### src/rtl/bayer_frame_gen.sv
// -----------------------------------------------------------------------------
// bayer_frame_gen
//
// Deterministic raw Bayer frame source. It stands in for the camera capture
// path and produces a 12-bit pixel stream with coordinates in the form that
// image_proc consumes.
//
// Handshake: there is no back-pressure. A pixel is transferred on every cycle
// where oDVAL is high. oDATA, oX_Cont and oY_Cont always describe the same
// pixel on the same cycle. iSTART and iSTOP are sampled on the rising edge of
// iCLK, and iSTOP is held internally as a sticky request.
//
// Ports
//   iCLK        pixel clock, rising edge
//   iRST        asynchronous, active-high reset
//   iSTART      start streaming when sampled high in IDLE
//   iSTOP       finish the current frame, then return to IDLE (sticky)
//   iMODE       pattern: 0 ramp, 1 colour bars, 2 constant, 3 checker
//   iCONST      pixel value used by mode 2
//   oDATA       raw pixel (0 when not valid)
//   oDVAL       pixel valid
//   oX_Cont     column of the current pixel (0 outside ACTIVE)
//   oY_Cont     row of the current pixel (held through HBLANK)
//   oFVAL       frame active (ACTIVE or HBLANK)
//   oFrame_Cont completed-frame counter, wraps
//   oBUSY       state is not IDLE
//   oState      debug view of the FSM state encoding
// -----------------------------------------------------------------------------
module bayer_frame_gen #(
  parameter int H_ACTIVE = 1280,
  parameter int V_ACTIVE = 960,
  parameter int H_BLANK  = 16,
  parameter int V_BLANK  = 4,
  parameter int STARTUP  = 2
) (
  input  logic        iCLK,
  input  logic        iRST,
  input  logic        iSTART,
  input  logic        iSTOP,
  input  logic [1:0]  iMODE,
  input  logic [11:0] iCONST,
  output logic [11:0] oDATA,
  output logic        oDVAL,
  output logic [10:0] oX_Cont,
  output logic [10:0] oY_Cont,
  output logic        oFVAL,
  output logic [15:0] oFrame_Cont,
  output logic        oBUSY,
  output logic [2:0]  oState
);

  typedef enum logic [2:0] {
    S_IDLE    = 3'd0,
    S_STARTUP = 3'd1,
    S_ACTIVE  = 3'd2,
    S_HBLANK  = 3'd3,
    S_VBLANK  = 3'd4
  } state_t;

  // One shared phase counter covers STARTUP, HBLANK and VBLANK.
  localparam int CNT_M1  = (STARTUP > H_BLANK) ? STARTUP : H_BLANK;
  localparam int CNT_MAX = (CNT_M1 > V_BLANK) ? CNT_M1 : V_BLANK;
  localparam int CW      = $clog2(CNT_MAX + 1);

  // STARTUP runs counts 0..STARTUP so that the first pixel appears after
  // edge n+STARTUP+1 when iSTART is sampled at edge n.
  localparam logic [CW-1:0] SU_END = CW'(STARTUP);
  localparam logic [CW-1:0] HB_END = CW'(H_BLANK - 1);
  localparam logic [CW-1:0] VB_END = CW'(V_BLANK - 1);
  localparam logic [10:0]   X_LAST = 11'(H_ACTIVE - 1);
  localparam logic [10:0]   Y_LAST = 11'(V_ACTIVE - 1);

  state_t          state;
  state_t          stateNext;
  logic [CW-1:0]   cnt;
  logic [CW-1:0]   cntNext;
  logic            stopReq;
  logic            stopNext;
  logic [1:0]      modeSh;
  logic [11:0]     constSh;

  logic            latch;
  logic            dvalNext;
  logic [10:0]     xNext;
  logic [10:0]     yNext;
  logic            frameInc;
  logic [1:0]      modeEff;
  logic [11:0]     constEff;
  logic [2:0]      bar;
  logic [1:0]      site;
  logic [11:0]     dataNext;

  assign oState = state;

  // Next-state logic. Outputs are registered from the *next* pixel position,
  // so every decision here is made about the cycle currently on the outputs.
  always_comb begin
    stateNext = state;
    cntNext   = cnt;
    stopNext  = stopReq;
    latch     = 1'b0;
    dvalNext  = 1'b0;
    xNext     = 11'd0;
    yNext     = oY_Cont;

    case (state)
      S_IDLE: begin
        yNext = 11'd0;
        if (iSTART) begin
          stateNext = S_STARTUP;
          cntNext   = '0;
          latch     = 1'b1;
          // Start wins over a simultaneous stop, but the stop is remembered.
          stopNext  = iSTOP;
        end
      end

      S_STARTUP: begin
        yNext = 11'd0;
        if (iSTOP) stopNext = 1'b1;
        if (cnt == SU_END) begin
          stateNext = S_ACTIVE;
          cntNext   = '0;
          dvalNext  = 1'b1;
        end else begin
          cntNext = cnt + CW'(1);
        end
      end

      S_ACTIVE: begin
        if (iSTOP) stopNext = 1'b1;
        if (oX_Cont == X_LAST) begin
          stateNext = S_HBLANK;
          cntNext   = '0;
        end else begin
          dvalNext = 1'b1;
          xNext    = oX_Cont + 11'd1;
        end
      end

      S_HBLANK: begin
        if (iSTOP) stopNext = 1'b1;
        if (cnt == HB_END) begin
          cntNext = '0;
          if (oY_Cont < Y_LAST) begin
            stateNext = S_ACTIVE;
            dvalNext  = 1'b1;
            yNext     = oY_Cont + 11'd1;
          end else begin
            stateNext = S_VBLANK;
            yNext     = 11'd0;
          end
        end else begin
          cntNext = cnt + CW'(1);
        end
      end

      S_VBLANK: begin
        yNext = 11'd0;
        if (iSTOP) stopNext = 1'b1;
        if (cnt == VB_END) begin
          cntNext = '0;
          // A stop seen on the final VBLANK cycle still ends the stream here.
          if (stopReq || iSTOP) begin
            stateNext = S_IDLE;
            stopNext  = 1'b0;
          end else begin
            stateNext = S_ACTIVE;
            dvalNext  = 1'b1;
            latch     = 1'b1;
          end
        end else begin
          cntNext = cnt + CW'(1);
        end
      end

      default: begin
        stateNext = S_IDLE;
        cntNext   = '0;
        stopNext  = 1'b0;
        yNext     = 11'd0;
      end
    endcase

    frameInc = dvalNext && (xNext == X_LAST) && (yNext == Y_LAST);
  end

  // Pattern generator. On a latch cycle the first pixel must already use the
  // newly sampled mode/const, so the live inputs bypass the shadow registers.
  always_comb begin
    modeEff  = latch ? iMODE : modeSh;
    constEff = latch ? iCONST : constSh;
    bar      = xNext[9:7];
    site     = {yNext[0], xNext[0]};
    dataNext = 12'd0;
    if (dvalNext) begin
      case (modeEff)
        2'd0: dataNext = {1'b0, xNext} + {1'b0, yNext};
        2'd1: begin
          case (site)
            2'b01:   dataNext = bar[0] ? 12'hFFF : 12'h000;  // R
            2'b10:   dataNext = bar[2] ? 12'hFFF : 12'h000;  // B
            default: dataNext = bar[1] ? 12'hFFF : 12'h000;  // G
          endcase
        end
        2'd2:    dataNext = constEff;
        default: dataNext = (xNext[3] ^ yNext[3]) ? 12'hFFF : 12'h000;
      endcase
    end
  end

  always_ff @(posedge iCLK or posedge iRST) begin
    if (iRST) begin
      state       <= S_IDLE;
      cnt         <= '0;
      stopReq     <= 1'b0;
      modeSh      <= 2'd0;
      constSh     <= 12'd0;
      oDATA       <= 12'd0;
      oDVAL       <= 1'b0;
      oX_Cont     <= 11'd0;
      oY_Cont     <= 11'd0;
      oFVAL       <= 1'b0;
      oFrame_Cont <= 16'd0;
      oBUSY       <= 1'b0;
    end else begin
      state       <= stateNext;
      cnt         <= cntNext;
      stopReq     <= stopNext;
      if (latch) begin
        modeSh  <= iMODE;
        constSh <= iCONST;
      end
      oDATA       <= dataNext;
      oDVAL       <= dvalNext;
      oX_Cont     <= xNext;
      oY_Cont     <= yNext;
      oFVAL       <= (stateNext == S_ACTIVE) || (stateNext == S_HBLANK);
      oFrame_Cont <= oFrame_Cont + {15'd0, frameInc};
      oBUSY       <= (stateNext != S_IDLE);
    end
  end

endmodule

### config.mk
export PLATFORM = ihp-sg13g2
export DESIGN_NAME = bayer_frame_gen
export DESIGN_NICKNAME = d
export VERILOG_FILES = /design/src/rtl/bayer_frame_gen.sv
export SDC_FILE = /design/constraint.sdc
export NUM_CORES = 1
export LEC_CHECK = 0
export BUFFER_PORTS_ARGS = -buffer_cell sg13g2_buf_2
export CORE_MARGIN = 20
export CORE_UTILIZATION = 40
export CTS_CLUSTER_SIZE = 5
export DETAILED_ROUTE_END_ITERATION = 7
export GPL_TIMING_DRIVEN = 0
export SLEW_MARGIN = 20
export SYNTH_ARGS = -nofsm -noshare
export SYNTH_HDL_FRONTEND = slang
export SYNTH_SLANG_ARGS = --single-unit
### constraint.sdc
create_clock -name iCLK -period 2.92 [get_ports iCLK]
set_input_delay 0.584 -clock iCLK [delete_from_list [all_inputs] [get_ports iCLK]]
set_output_delay 0.584 -clock iCLK [all_outputs]
set_load 0.1 [all_outputs]
Word-level counts from Yosys, hierarchy flattened
Index checks and enable logic that the tools add are counted.
W data, S select, Z words.
- bitwise gates (word level): 1
- add/sub/neg operators: 5
- $lt $le $gt $ge: 1
- equal/unequal tests: 18
- mux-type cells: 42
- reduce and logical (&&, ||, !) cells: 9
- operators with widths (cell ; count):
    $mux W12 ; 6
    $mux W11 ; 4
    $pmux W12 S3 ; 1
    $mux W5 ; 5
    $pmux W5 S5 ; 1
    $pmux W12 S2 ; 1
    $add A11 B1 Y11 const B ; 2
    $eq A11 B11 Y1 const B ; 2
    $pmux W11 S2 ; 1
    $mux W3 ; 6
    $add A16 B1 Y16 ; 1
    $pmux W3 S5 ; 1
    $add A11 B11 Y12 ; 1
    $eq A3 B2 Y1 const B ; 4
    $eq A11 B10 Y1 const B ; 1
    $lt A11 B10 Y1 const B ; 1
    $mux W1 ; 11
    $eq A5 B2 Y1 const B ; 2
    $add A5 B1 Y5 const B ; 1
    $eq A5 B4 Y1 const B ; 1
    $eq A2 B1 Y1 const B ; 2
    $eq A2 B2 Y1 const B ; 2
    $mux W2 ; 2
    $ne A2 B2 Y1 const B ; 2
    13 further kinds ; 15
- register bits: 76
- word-level logic and storage cells: 88
- output and inout port bits: 56
- input port bits: 18

Depth between registers and ports, before layout
Gate-level depths: netlist of run 1.
- depth in word-level cells: 8
- gate-level depth with buffers: 18
- depth with buffers taken out: 14

Least setup slack after synthesis of run 1
Ideal clock, no wire load.
- kind: reg2reg
- start: register oX_Cont[0]
- end: register oFrame_Cont[15]
- arrival: 2538 ps
- buffers on the path: 2
- data required time: 2783 ps
- library setup time: 137 ps
- clock period less this slack: 2676 ps
- stages on the path, launching flop included: 16
- path slack: 244 ps
- cells stage by stage: dfrbpq_1 > and4_1 > buf_1 > and4_1 > nand2_1 > mux2_1 > nand2_1 > o21ai_1 > nor4_2 > and3_1 > buf_4 > nand3_1 > nor3_2 > and4_2 > nand2_2 > xnor2_1
- cells in the longest elaborated chain, start to end: 7
- elaborated cells on any way between the ends: 10
- those cells by class: 2 x add/sub; 2 x eq/ne; 4 x mux; 2 x reduce/logical
- ends and longest elaborated chain (element ; line ; RTL):
    start: declaration ; 44 ; output logic [10:0] oX_Cont,
    start signal: assignment ; 236 ; oX_Cont <= xNext;
    $add A11 B1 Y11 / $eq A11 B11 Y1 (equally long branches) ; 137, 132 ;
    $mux W11 ; 132 ; if (oX_Cont == X_LAST) begin
    $mux W11 ; 106 ; case (state)
    $eq A11 B11 Y1 ; 185 ; frameInc = dvalNext && (xNext == X_LAST) && (yNext == Y_LAST);
    $logic_and A1 B1 Y1 * (2 in a row) ; 185 ;
    $add A16 B1 Y16 * ; 239 ; oFrame_Cont <= oFrame_Cont + {15'd0, frameInc};
    end signal: assignment ; 239 ;
    end: declaration ; 47 ; output logic [15:0] oFrame_Cont,
Every way passes the cells marked *; elsewhere a longest branch is shown, timed or not.
A chain may end at the register's enable or synchronous reset.

Worst setup path in the final report of run 1
- start: register state[0], in the netlist oState[0]
- end: register oDATA[10]
- cells in the longest elaborated chain, start to end: 6
- elaborated cells on any way between the ends: 25
- those cells by class: 1 x add/sub; 8 x eq/ne; 13 x mux; 1 x bitwise; 2 x reduce/logical
- ends and longest elaborated chain (element ; line ; RTL):
    start: declaration ; 73 ; state_t state;
    start signal: assignment ; 227 ; state <= stateNext;
    parallel branches: the longest is 5 deep, another holds $add A11 B11 Y12 ; n/a ;
    $mux W12 * ; 196 ; if (dvalNext) begin
    named net dataNext[10] ; 91 ; logic [11:0] dataNext;
    end signal: assignment ; 234 ; oDATA <= dataNext;
    end: declaration ; 42 ; output logic [11:0] oDATA,
Mark *: on every way through the listed nets, which the timed path passes.

==> results of run 1 <==
-- per-layer routing --
layer,part of all wire,GRT usage
Metal2,0.52,0.196
Metal3,0.43,0.119
Metal5,0,0
Metal4,0.053,0.00282
-- timing repair --
action,CTS,global route
setup buffers,33,7
resized for setup,3,11
gates cloned,0,0
setup endpoints to repair,7,16
pin swaps,2,8
-- power by group through the flow --
stage	combinational [mW]	clock, mW	sequential [mW]
6_report	1.19	1.18	1.72
5_1_grt	1.28	1.24	1.73
4_1_cts	1.17	1.20	1.72
3_5_place_dp	1.15	0	1.73
3_3_place_gp	1.11	0	1.73
2_1_floorplan	0.610	0	1.99
-- critical path, stage by stage, from the launching register on --
cell and delay (ps):
dfrbpq_2 210, buf_8 80, buf_4 100, nand3b_1 130, buf_8 110, buf_4 90
nor4_2 140, buf_1 110, a221oi_1 120, o21ai_1 140, and3_1 160, buf_2 100
a21oi_1 40, or4_1 230, nand3b_1 200, a22oi_1 150, buf_4 130, o21ai_1 60
buf_2 90, and4_1 90, or4_1 220
-- layout by cell type, fill, tap and decap left out, drive strengths merged, types with 10 or more instances in the layout --
| cell | count |
|---|---|
| nand3 | 27 |
| a221oi | 10 |
| a21o | 13 |
| nand4 | 10 |
| xor2 | 13 |
| a21oi | 33 |
| inv | 27 |
| a22oi | 10 |
| nand2 | 51 |
| buf | 187 |
| xnor2 | 23 |
| mux2 | 17 |
| nor3 | 16 |
| nor2 | 47 |
| dfrbpq | 75 |
| o21ai | 39 |
| and2 | 19 |
-- state kept, by name (all words and copies together), names as in the netlist, 2 cells and up --
register,count
oFrame_Cont,16
constSh,12
oDATA,12
oX_Cont,11
oY_Cont,11
cnt,5
modeSh,2
oState,2
-- worst paths after layout --
kind                       depth (start not counted)             from  slack, ps              end
max reg2reg                                       20        oState[0]         90        oDATA[10]
max                                               20        oState[0]         90        oDATA[10]
max in group asynchronous                          6             iRST       1420   oFrame_Cont[5]
min                                                1  oFrame_Cont[15]        280  oFrame_Cont[15]
min reg2reg                                        1  oFrame_Cont[15]        280  oFrame_Cont[15]
min in group asynchronous                          3             iRST        720          stopReq
-- per-stage QoR --
stage | setup TNS (ps) | total power [mW] | setup WS [ps] | instance area, um^2
6_report | 0 | 4.09 | 91.8 | 10200
5_1_grt | -62.8 | 4.26 | -23.3 | 10200
4_1_cts | 0 | 4.09 | 13.3 | 10100
3_5_place_dp | -369 | 2.88 | -97.1 | 9080
3_3_place_gp | 0 | 2.84 | 223 | 8860
2_1_floorplan | 0 | 2.60 | 244 | 8200
-- logic make-up (layout without fill, tap and decap cells) --
kind of cell / Yosys count / after routing / share of synthesized area
simple gates: 223 / 223 / 0.251
flops: 75 / 75 / 0.448
xor+xnor: 36 / 36 / 0.0638
mux: 17 / 17 / 0.0376
compound gates: 105 / 105 / 0.132
buf+inv: 55 / 214 / 0.0671
-- final cells by class --
| cell class | instances | area, um^2 | share of cell area |
|---|---|---|---|
| clock buffers | 17 | 749 | 0.0738 |
| flip-flops and latches | 75 | 3680 | 0.362 |
| multi-input cells | 381 | 4000 | 0.394 |
| plain buffers | 33 | 430 | 0.0423 |
| clock inverters | 5 | 27.2 | 0.00268 |
| repair buffers | 137 | 1160 | 0.114 |
| inverters | 22 | 120 | 0.0118 |
==> qor.txt, run 1 <==
Status -> finished with violations
Violated checks -> max-fanout violations
Root buf cell -> buf_8
Placed Cells -> 615
Non-filler cells, final -> 670
Hold Buf Count CTS -> 0
Die Width -> 183 um
Top-count cell post-synth -> dfrbpq_1
CTS tree -> done
Synth-to-layout area growth -> 23.9%
Logic pwr share -> 0.291
Metal2 wire length -> 9.85 mm
Clock Latency Late Sink -> 300 ps
WL Metal4 -> 1.00 mm
Pwr Density -> 403 mW/mm^2
Avg Cell Area, Syn -> 16.0 um^2
Syn Nets -> 529
Vias per inst -> 6.49
Total wire length -> 18.9 mm
# Taps -> 0
Final ANT Viol Nets -> 0
Max-fanout violation count -> 1
Largest net degree at the start of global routing -> 17
GPL Wtd Cong -> 0.511
Synthesis warning total -> 1
Critical path launch point type -> register
H-tree depth -> 4
Fin crit period -> 2830 ps
CP required -> 3090 ps
DRC Markers -> 0
Worst VDD drop -> 7.65 mV
Type of the tightest min-delay check -> register to register
CTS clk-pin slew, worst paths -> 30 ps
Register area share after synthesis -> 0.448
Crit path kind -> register to register
Die Ht -> 183 um
Mapped Cells -> 511
Initial antenna violation count -> 0
Clk sinks -> 75
Post-synthesis cell area -> 0.00820 mm^2
Final core occ -> 0.509
Total of max-cap violations -> 0
Top cells by count, synth -> dfrbpq_1, nand2_1, nor2_1, o21ai_1, a21oi_1
Remaining Overflow, GRT -> 0
Fin crit share -> 0.969
Routed len/inst -> 28.3 um
Vias -> 4347
Post-DP HPWL -> 14.0 mm
Final Hold Fails -> 0
Clk pwr share -> 0.289
Int Pwr -> 2.88 mW
Static leakage -> 680 nW
Final setup violation count -> 0
Crit path arrival time -> 3000 ps
Synth area leaders -> dfrbpq_1, nand2_1, o21ai_1, xnor2_1, nor2_1
Fin Hold WS -> 280 ps
# IOs -> 74
Filler cell count -> 1141
Slew Limit Fails -> 0
Number of synthesized register bits -> 75
Max clock buf depth -> 2
Yosys cell types -> 36
Worst Tran Pin Value -> 394 ps
PortBufs -> 73
DR pass1 iterations -> 5
Relative max-transition margin -> 0.843
Core ar. -> 0.0199 mm^2
Switching Fraction -> 0.296
Drt initial violations -> 346
CP max FO -> 8
Vias in the first global route -> 4331
Maximum clock skew at final layout -> 12.0 ps
Starting Density -> 0.411
CTS buffer count -> 17
Sequential Power Share -> 0.420
Fin nets -> 685
Post-synth top area cell -> dfrbpq_1
Fmax -> 354 MHz
First-pass GRT wire length -> 29.5 mm
DIE AREA -> 0.0335 mm^2
Crit end category -> register
Share of cells above drive strength 1 -> 0.209
N_diodes -> 0
Ys flop type -> dfrbpq_1
Share of the synthesized area in the top cell type -> 0.448
Rows -> 37
Net Sw Power -> 1.21 mW
Tot GR Track Use -> 0.0771
Metal3 Wirelength -> 8.09 mm
Note: power is estimated with default switching activity, not from simulation.
==> inputs of run 2 (changes only) <==
--- a/config.mk
+++ b/config.mk
@@ -5,12 +5,13 @@
 export SDC_FILE = /design/constraint.sdc
 export NUM_CORES = 1
 export LEC_CHECK = 0
-export BUFFER_PORTS_ARGS = -buffer_cell sg13g2_buf_2
+export BUFFER_PORTS_ARGS = -buffer_cell sg13g2_buf_4
 export CORE_MARGIN = 20
 export CORE_UTILIZATION = 40
 export CTS_CLUSTER_SIZE = 5
 export DETAILED_ROUTE_END_ITERATION = 7
 export GPL_TIMING_DRIVEN = 0
+export SKIP_LAST_GASP = 1
 export SLEW_MARGIN = 20
 export SYNTH_ARGS = -nofsm -noshare
 export SYNTH_HDL_FRONTEND = slang
==> constraint.sdc (replaced) <==
create_clock -name iCLK -period 3.5 [get_ports iCLK]
set_input_delay 0.7 -clock iCLK [delete_from_list [all_inputs] [get_ports iCLK]]
set_output_delay 0.7 -clock iCLK [all_outputs]
set_load 0.1 [all_outputs]
==> qor.txt, run 2 (synthesis results as in run 1) <==
Synth-to-layout area growth -> 25.1%
RSZ-0062 raised after global routing -> false
DIE AREA -> 0.0335 mm^2 (unchanged)
Worst hold path cell count -> 1 (unchanged)
Initial antenna violation count -> 0 (unchanged)
CTS buffer count -> 17 (unchanged)
Max clock buf depth -> 2 (unchanged)
Crit path kind -> register to register
Vias per inst -> 6.47 (-0.22%)
CTS clk-pin slew, worst paths -> 30 ps (about the same)
N_diodes -> 0 (unchanged)
Post-DP HPWL -> 14.1 mm (+0.97%)
H-tree depth -> 4 (unchanged)
Hold Buf Count CTS -> 0 (unchanged)
Vias -> 4124 (-5.1%)
Critical path launch point type -> register
Final ANT Viol Nets -> 0 (unchanged)
Violated checks -> max-fanout violations
Die Ht -> 183 um (unchanged)
R2R depth -> 19 (-5.0%)
Routed len/inst -> 28.4 um (+0.57%)
Total wire length -> 18.1 mm (-4.4%)
Setup TNS -> 0 ps (unchanged)
Most frequent CP cell -> buf_4
DRC Markers -> 0 (unchanged)
Static leakage -> 675 nW (-0.73%)
First-pass GRT wire length -> 28.0 mm (-5.1%)
Fin crit period -> 3040 ps (+207 ps)
Fin nets -> 652 (-4.8%)
Status -> finished with violations
Final setup violation count -> 0 (unchanged)
Slew Limit Fails -> 0 (unchanged)
Largest stage delay, worst path -> 250 ps (+20 ps)
CTS tree -> done
CP top delay family -> simple AND/OR/NAND/NOR gates
Tot GR Track Use -> 0.0729 (-0.00422)
Share of cells above drive strength 1 -> 0.198 (-0.0112)
Drt initial violations -> 219 (-37%)
Worst Tran Pin Value -> 362 ps (-32.2 ps)
Largest Register -> oFrame_Cont
Max FFs per register -> 16 (unchanged)
Relative max-transition margin -> 0.856 (+0.0129)
# IOs -> 74 (unchanged)
Type of the tightest min-delay check -> register to register
Clk sinks -> 75 (unchanged)
Placed Cells -> 615 (unchanged)
Remaining Overflow, GRT -> 0 (unchanged)
Crit path arrival time -> 3200 ps (+200 ps)
Total of max-cap violations -> 0 (unchanged)
Largest net degree at the start of global routing -> 17 (unchanged)
CP Cell Sequence -> buf_8 -> nand4_1 -> buf_4 -> buf_1 -> nor2_2 -> nand3_1 -> buf_4 -> buf_1 -> nand2_1 -> nor2_1 -> mux2_1 -> and4_1 -> and3_1 -> buf_4 -> nand3_1 -> nor3_2 -> and4_2 -> nand2_2 -> xnor2_1
Max-fanout violation count -> 1 (unchanged)
Bufs and invs on worst path -> 6 (-2)
Worst VDD drop -> 8.72 mV (+14%)
Clock Latency Late Sink -> 290 ps (about the same)
Rows -> 37 (unchanged)
Commonest non-fill, non-tap cell in the layout -> buf_4
Fmax -> 329 MHz (-6.8%)
Non-filler cells, final -> 637 (-4.9%)
Final Hold Fails -> 0 (unchanged)
Most frequent cells in the layout -> buf_4, dfrbpq_1, nand2_1, buf_1, nor2_1
Maximum clock skew at final layout -> 7.03 ps (-4.96 ps)
Crit-path slowest cell -> and4_2
WP depth -> 19 (-5.0%)
Fin crit share -> 0.867 (-0.101)
Crit end category -> register
Post CTS Setup Buffer Count -> 0 (-100%)
Pwr Density -> 334 mW/mm^2 (-17%)
Vias in the first global route -> 4139 (-4.4%)
Core ar. -> 0.0199 mm^2 (unchanged)
Root buf cell -> buf_8
CP max FO -> 8 (unchanged)
PortBufs -> 73 (unchanged)
DR pass1 iterations -> 4 (-1)
CP required -> 3670 ps (+580 ps)
Die Width -> 183 um (unchanged)
# Taps -> 0 (unchanged)
Cts repair resizes -> 0 (-3)
R2r setup slk -> 460 ps (+370 ps)
Starting Density -> 0.411 (unchanged)
Regs by FF count -> oFrame_Cont x16, constSh x12, oDATA x12
GPL Wtd Cong -> 0.514 (+0.55%)
Filler cell count -> 1143 (+0.18%)
==> run 2: cell types whose count changed in the layout (fill, tap and decap cells not counted), moves of 2 or more <==
cell,before,now
buf_4,15,85
nand2_2,5,2
nor2_2,6,4
buf_1,69,43
buf_2,80,3
nor2_1,41,43
nand2_1,46,49
==> run 2: area by class of cell <==
type                       instances  area, um^2  area share
multi-input combinational        381        3970       0.387
sequential                        75        3670       0.358
timing repair buffer             104        1280       0.125
clock buffer                      17         749      0.0731
buffer                            33         430      0.0419
inverter                          22         120      0.0117
clock inverter                     5        27.2     0.00265
==> run 2: stage by stage <==
stage	total power, mW	util	cell area, um^2	worst slack (ps)	hold slack (ps)
6_report	3.42	0.514	10300	465	292
5_1_grt	3.55	0.514	10300	291	314
4_1_cts	3.43	0.514	10300	465	296
3_5_place_dp	2.45	0.475	9480	488	289
3_3_place_gp	2.41	0.464	9260	679	274
2_1_floorplan	2.17	-	8200	824	301
==> run 2: path summary, 6_finish.rpt <==
kind | from | end
min in group asynchronous | iRST | cnt[2]
worst max register to register | cnt[2] | oFrame_Cont[15]
max in group asynchronous | iRST | oFrame_Cont[2]
worst min register to register | oFrame_Cont[10] | oFrame_Cont[10]
worst min-delay path | oFrame_Cont[10] | oFrame_Cont[10]
worst max-delay path | cnt[2] | oFrame_Cont[15]
==> run 2: metal layers <==
metal,track usage,part of all wire,routed length (um)
Metal2,0.178,0.52,9360
Metal3,0.117,0.44,8010
Metal4,0.00457,0.041,738
Metal5,0,0,0
==> run 2: worst reg2reg max path: cells and delay by family, from the launching register on <==
kind                   cells  stage delay [ps]
multiplexers               1              160
flip-flops                 1              180
buffers and inverters      6              760
XOR/XNOR                   1               90
AND/OR/NAND/NOR           11             1720
==> run 2: where the power goes <==
group / internal, mW / switching (mW)
registers: 1.38 / 0.0569
clock network: 0.687 / 0.295
logic: 0.359 / 0.646
==> inputs of run 3 (changes only) <==
--- a/config.mk
+++ b/config.mk
@@ -5,9 +5,10 @@
 export SDC_FILE = /design/constraint.sdc
 export NUM_CORES = 1
 export LEC_CHECK = 0
+export ABC_AREA = 0
 export BUFFER_PORTS_ARGS = -buffer_cell sg13g2_buf_4
 export CORE_MARGIN = 20
-export CORE_UTILIZATION = 40
+export CORE_UTILIZATION = 30
 export CTS_CLUSTER_SIZE = 5
 export DETAILED_ROUTE_END_ITERATION = 7
 export GPL_TIMING_DRIVEN = 0
==> qor.txt, run 3 (synthesis results as in run 1) <==
Status -> finished with violations
Violated checks -> max-fanout violations
DIE AREA -> 0.0421 mm^2 (+26%)
Final Hold Fails -> 0 (unchanged)
Die Ht -> 205 um (+12%)
Rows -> 43 (+16%)
Largest net degree at the start of global routing -> 17 (unchanged)
Clk sinks -> 75 (unchanged)
Commonest non-fill, non-tap cell in the layout -> buf_4
DR pass1 iterations -> 5 (+1)
RSZ-0062 raised after global routing -> false
GPL Wtd Cong -> 0.510 (-0.80%)
Initial antenna violation count -> 0 (unchanged)
Routing usage on Metal2 -> 0.157 (-0.0206)
Fin nets -> 652 (unchanged)
First-pass GRT wire length -> 28.7 mm (+2.5%)
Relative max-transition margin -> 0.855 (about the same)
PortBufs -> 73 (unchanged)
Starting Density -> 0.305 (-0.106)
Fmax -> 336 MHz (+2.1%)
Vias -> 4145 (+0.51%)
Post-DP HPWL -> 15.1 mm (+6.7%)
Max FFs per register -> 16 (unchanged)
Fin crit period -> 2970 ps (-61.1 ps)
Vias per inst -> 6.51 (+0.51%)
Share of cells above drive strength 1 -> 0.198 (unchanged)
Net Sw Power -> 1.01 mW (+1.3%)
Synth-to-layout area growth -> 25.1% (unchanged)
Switching Fraction -> 0.294 (+0.00252)
CP top delay family -> simple AND/OR/NAND/NOR gates
Setup TNS -> 0 ps (unchanged)
Worst Tran Pin Value -> 363 ps (+1.67 ps)
Remaining Overflow, GRT -> 0 (unchanged)
Bufs and invs on worst path -> 6 (unchanged)
Drt initial violations -> 227 (+3.7%)
Most used routing layer -> Metal2
Sequential Power Share -> 0.418 (about the same)
CP Cell Sequence -> buf_8 -> buf_1 -> nand3b_1 -> buf_8 -> buf_1 -> nor4_2 -> a221oi_1 -> o21ai_1 -> and3_1 -> buf_2 -> a21oi_1 -> or4_1 -> nand3b_1 -> a22oi_1 -> buf_4 -> o21ai_1 -> and4_1 -> or4_1
Largest Register -> oFrame_Cont
CTS clk-pin slew, worst paths -> 30 ps (about the same)
Post CTS Setup Buffer Count -> 0 (unchanged)
Tot GR Track Use -> 0.0606 (-0.0123)
# Taps -> 0 (unchanged)
Grt Metal4 use -> 0 (-0.00457)
# IOs -> 74 (unchanged)
Core ar. -> 0.0268 mm^2 (+35%)
Worst VDD drop -> 7.05 mV (-19%)
GR Util Metal3 -> 0.0927 (-0.0241)
Int Pwr -> 2.42 mW (about the same)
Crit path arrival time -> 3140 ps (-60 ps)
Hold Buf Count CTS -> 0 (unchanged)
CTS buffer count -> 17 (unchanged)
Final core occ -> 0.382 (-0.132)
Slew Limit Fails -> 0 (unchanged)
Root buf cell -> buf_8
DRC Markers -> 0 (unchanged)
Final ANT Viol Nets -> 0 (unchanged)
CP required -> 3670 ps (about the same)
Vias in the first global route -> 4154 (+0.36%)
CP max FO -> 8 (unchanged)
N_diodes -> 0 (unchanged)
Type of the tightest min-delay check -> register to register
Cts repair resizes -> 0 (unchanged)
Fin crit share -> 0.850 (-0.0175)
Crit path kind -> register to register
Most frequent cells in the layout -> buf_4, dfrbpq_1, nand2_1, buf_1, nor2_1
Routed len/inst -> 29.8 um (+4.9%)
Crit-path slowest cell -> or4_1
Regs by FF count -> oFrame_Cont x16, constSh x12, oDATA x12
H-tree depth -> 4 (unchanged)
Max-fanout violation count -> 1 (unchanged)
Clk pwr share -> 0.286 (about the same)
Static leakage -> 1110 nW (+64%)
Total wire length -> 19.0 mm (+4.9%)
Die Width -> 205 um (+12%)
Max clock buf depth -> 2 (unchanged)
Crit end category -> register
Largest stage delay, worst path -> 240 ps (about the same)
Clock Latency Late Sink -> 300 ps (about the same)
Final setup violation count -> 0 (unchanged)
Total of max-cap violations -> 0 (unchanged)
Logic pwr share -> 0.296 (+0.002)
Maximum clock skew at final layout -> 15.0 ps (+7.98 ps)
Pwr Density -> 335 mW/mm^2 (+0.40%)
Critical path launch point type -> register
CTS tree -> done
-- run 3: cell counts in the layout (fill, tap and decap cells not counted) --
No cell type changed its count.
-- run 3: worst register-to-register path: stages, from the launching register on --
cell	delay, ps
dfrbpq_1	230
buf_8	100
buf_1	150
nand3b_1	150
buf_8	110
buf_1	170
nor4_2	190
a221oi_1	160
o21ai_1	120
and3_1	140
buf_2	100
a21oi_1	40
or4_1	240
nand3b_1	210
a22oi_1	140
buf_4	130
o21ai_1	130
and4_1	120
or4_1	220
-- run 3: path summary, 6_finish.rpt --
| kind | cells past startpoint | from | to | slack (ps) |
|---|---|---|---|---|
| worst max-delay path | 18 | oState[0] | oDATA[10] | 530 |
| worst min-delay path | 1 | oFrame_Cont[13] | oFrame_Cont[13] | 290 |
| worst max register to register | 18 | oState[0] | oDATA[10] | 530 |
| worst min register to register | 1 | oFrame_Cont[13] | oFrame_Cont[13] | 290 |
| max in group asynchronous | 6 | iRST | oFrame_Cont[9] | 2000 |
| min in group asynchronous | 4 | iRST | stopReq | 940 |
-- run 3: metal layers --
metal / up-vias / wire [um]
Metal5: - / 0
Metal4: 0 / 703
Metal3: 140 / 8000
Metal2: 1920 / 10300
Metal1: 2085 / -
-- run 3: final cells by class --
cell class	instances	area, um^2
fill	1694	16600
clock inverter	5	27.2
multi-input combinational	381	3970
buffer	33	430
sequential	75	3670
clock buffer	17	749
timing repair buffer	104	1280
inverter	22	120
-- run 3: power by group through the flow --
stage	Clock, mW	Sequential (mW)	Combinational, mW
5_1_grt	1.03	1.45	1.09
3_5_place_dp	0	1.45	1.01
3_3_place_gp	0	1.45	0.965
4_1_cts	0.999	1.44	1.02
6_report	0.982	1.44	1.02
2_1_floorplan	0	1.66	0.509
-- run 3: stage by stage --
stage	worst slack, ps	hold WS [ps]	instance area [um^2]	total power [mW]	cells
after CTS	525	297	10300	3.45	637
after global placement	690	275	9260	2.41	584
after global routing	261	313	10300	3.57	637
after floorplan	824	301	8200	2.17	511
after detailed placement	568	288	9480	2.45	615
final	526	291	10300	3.43	637
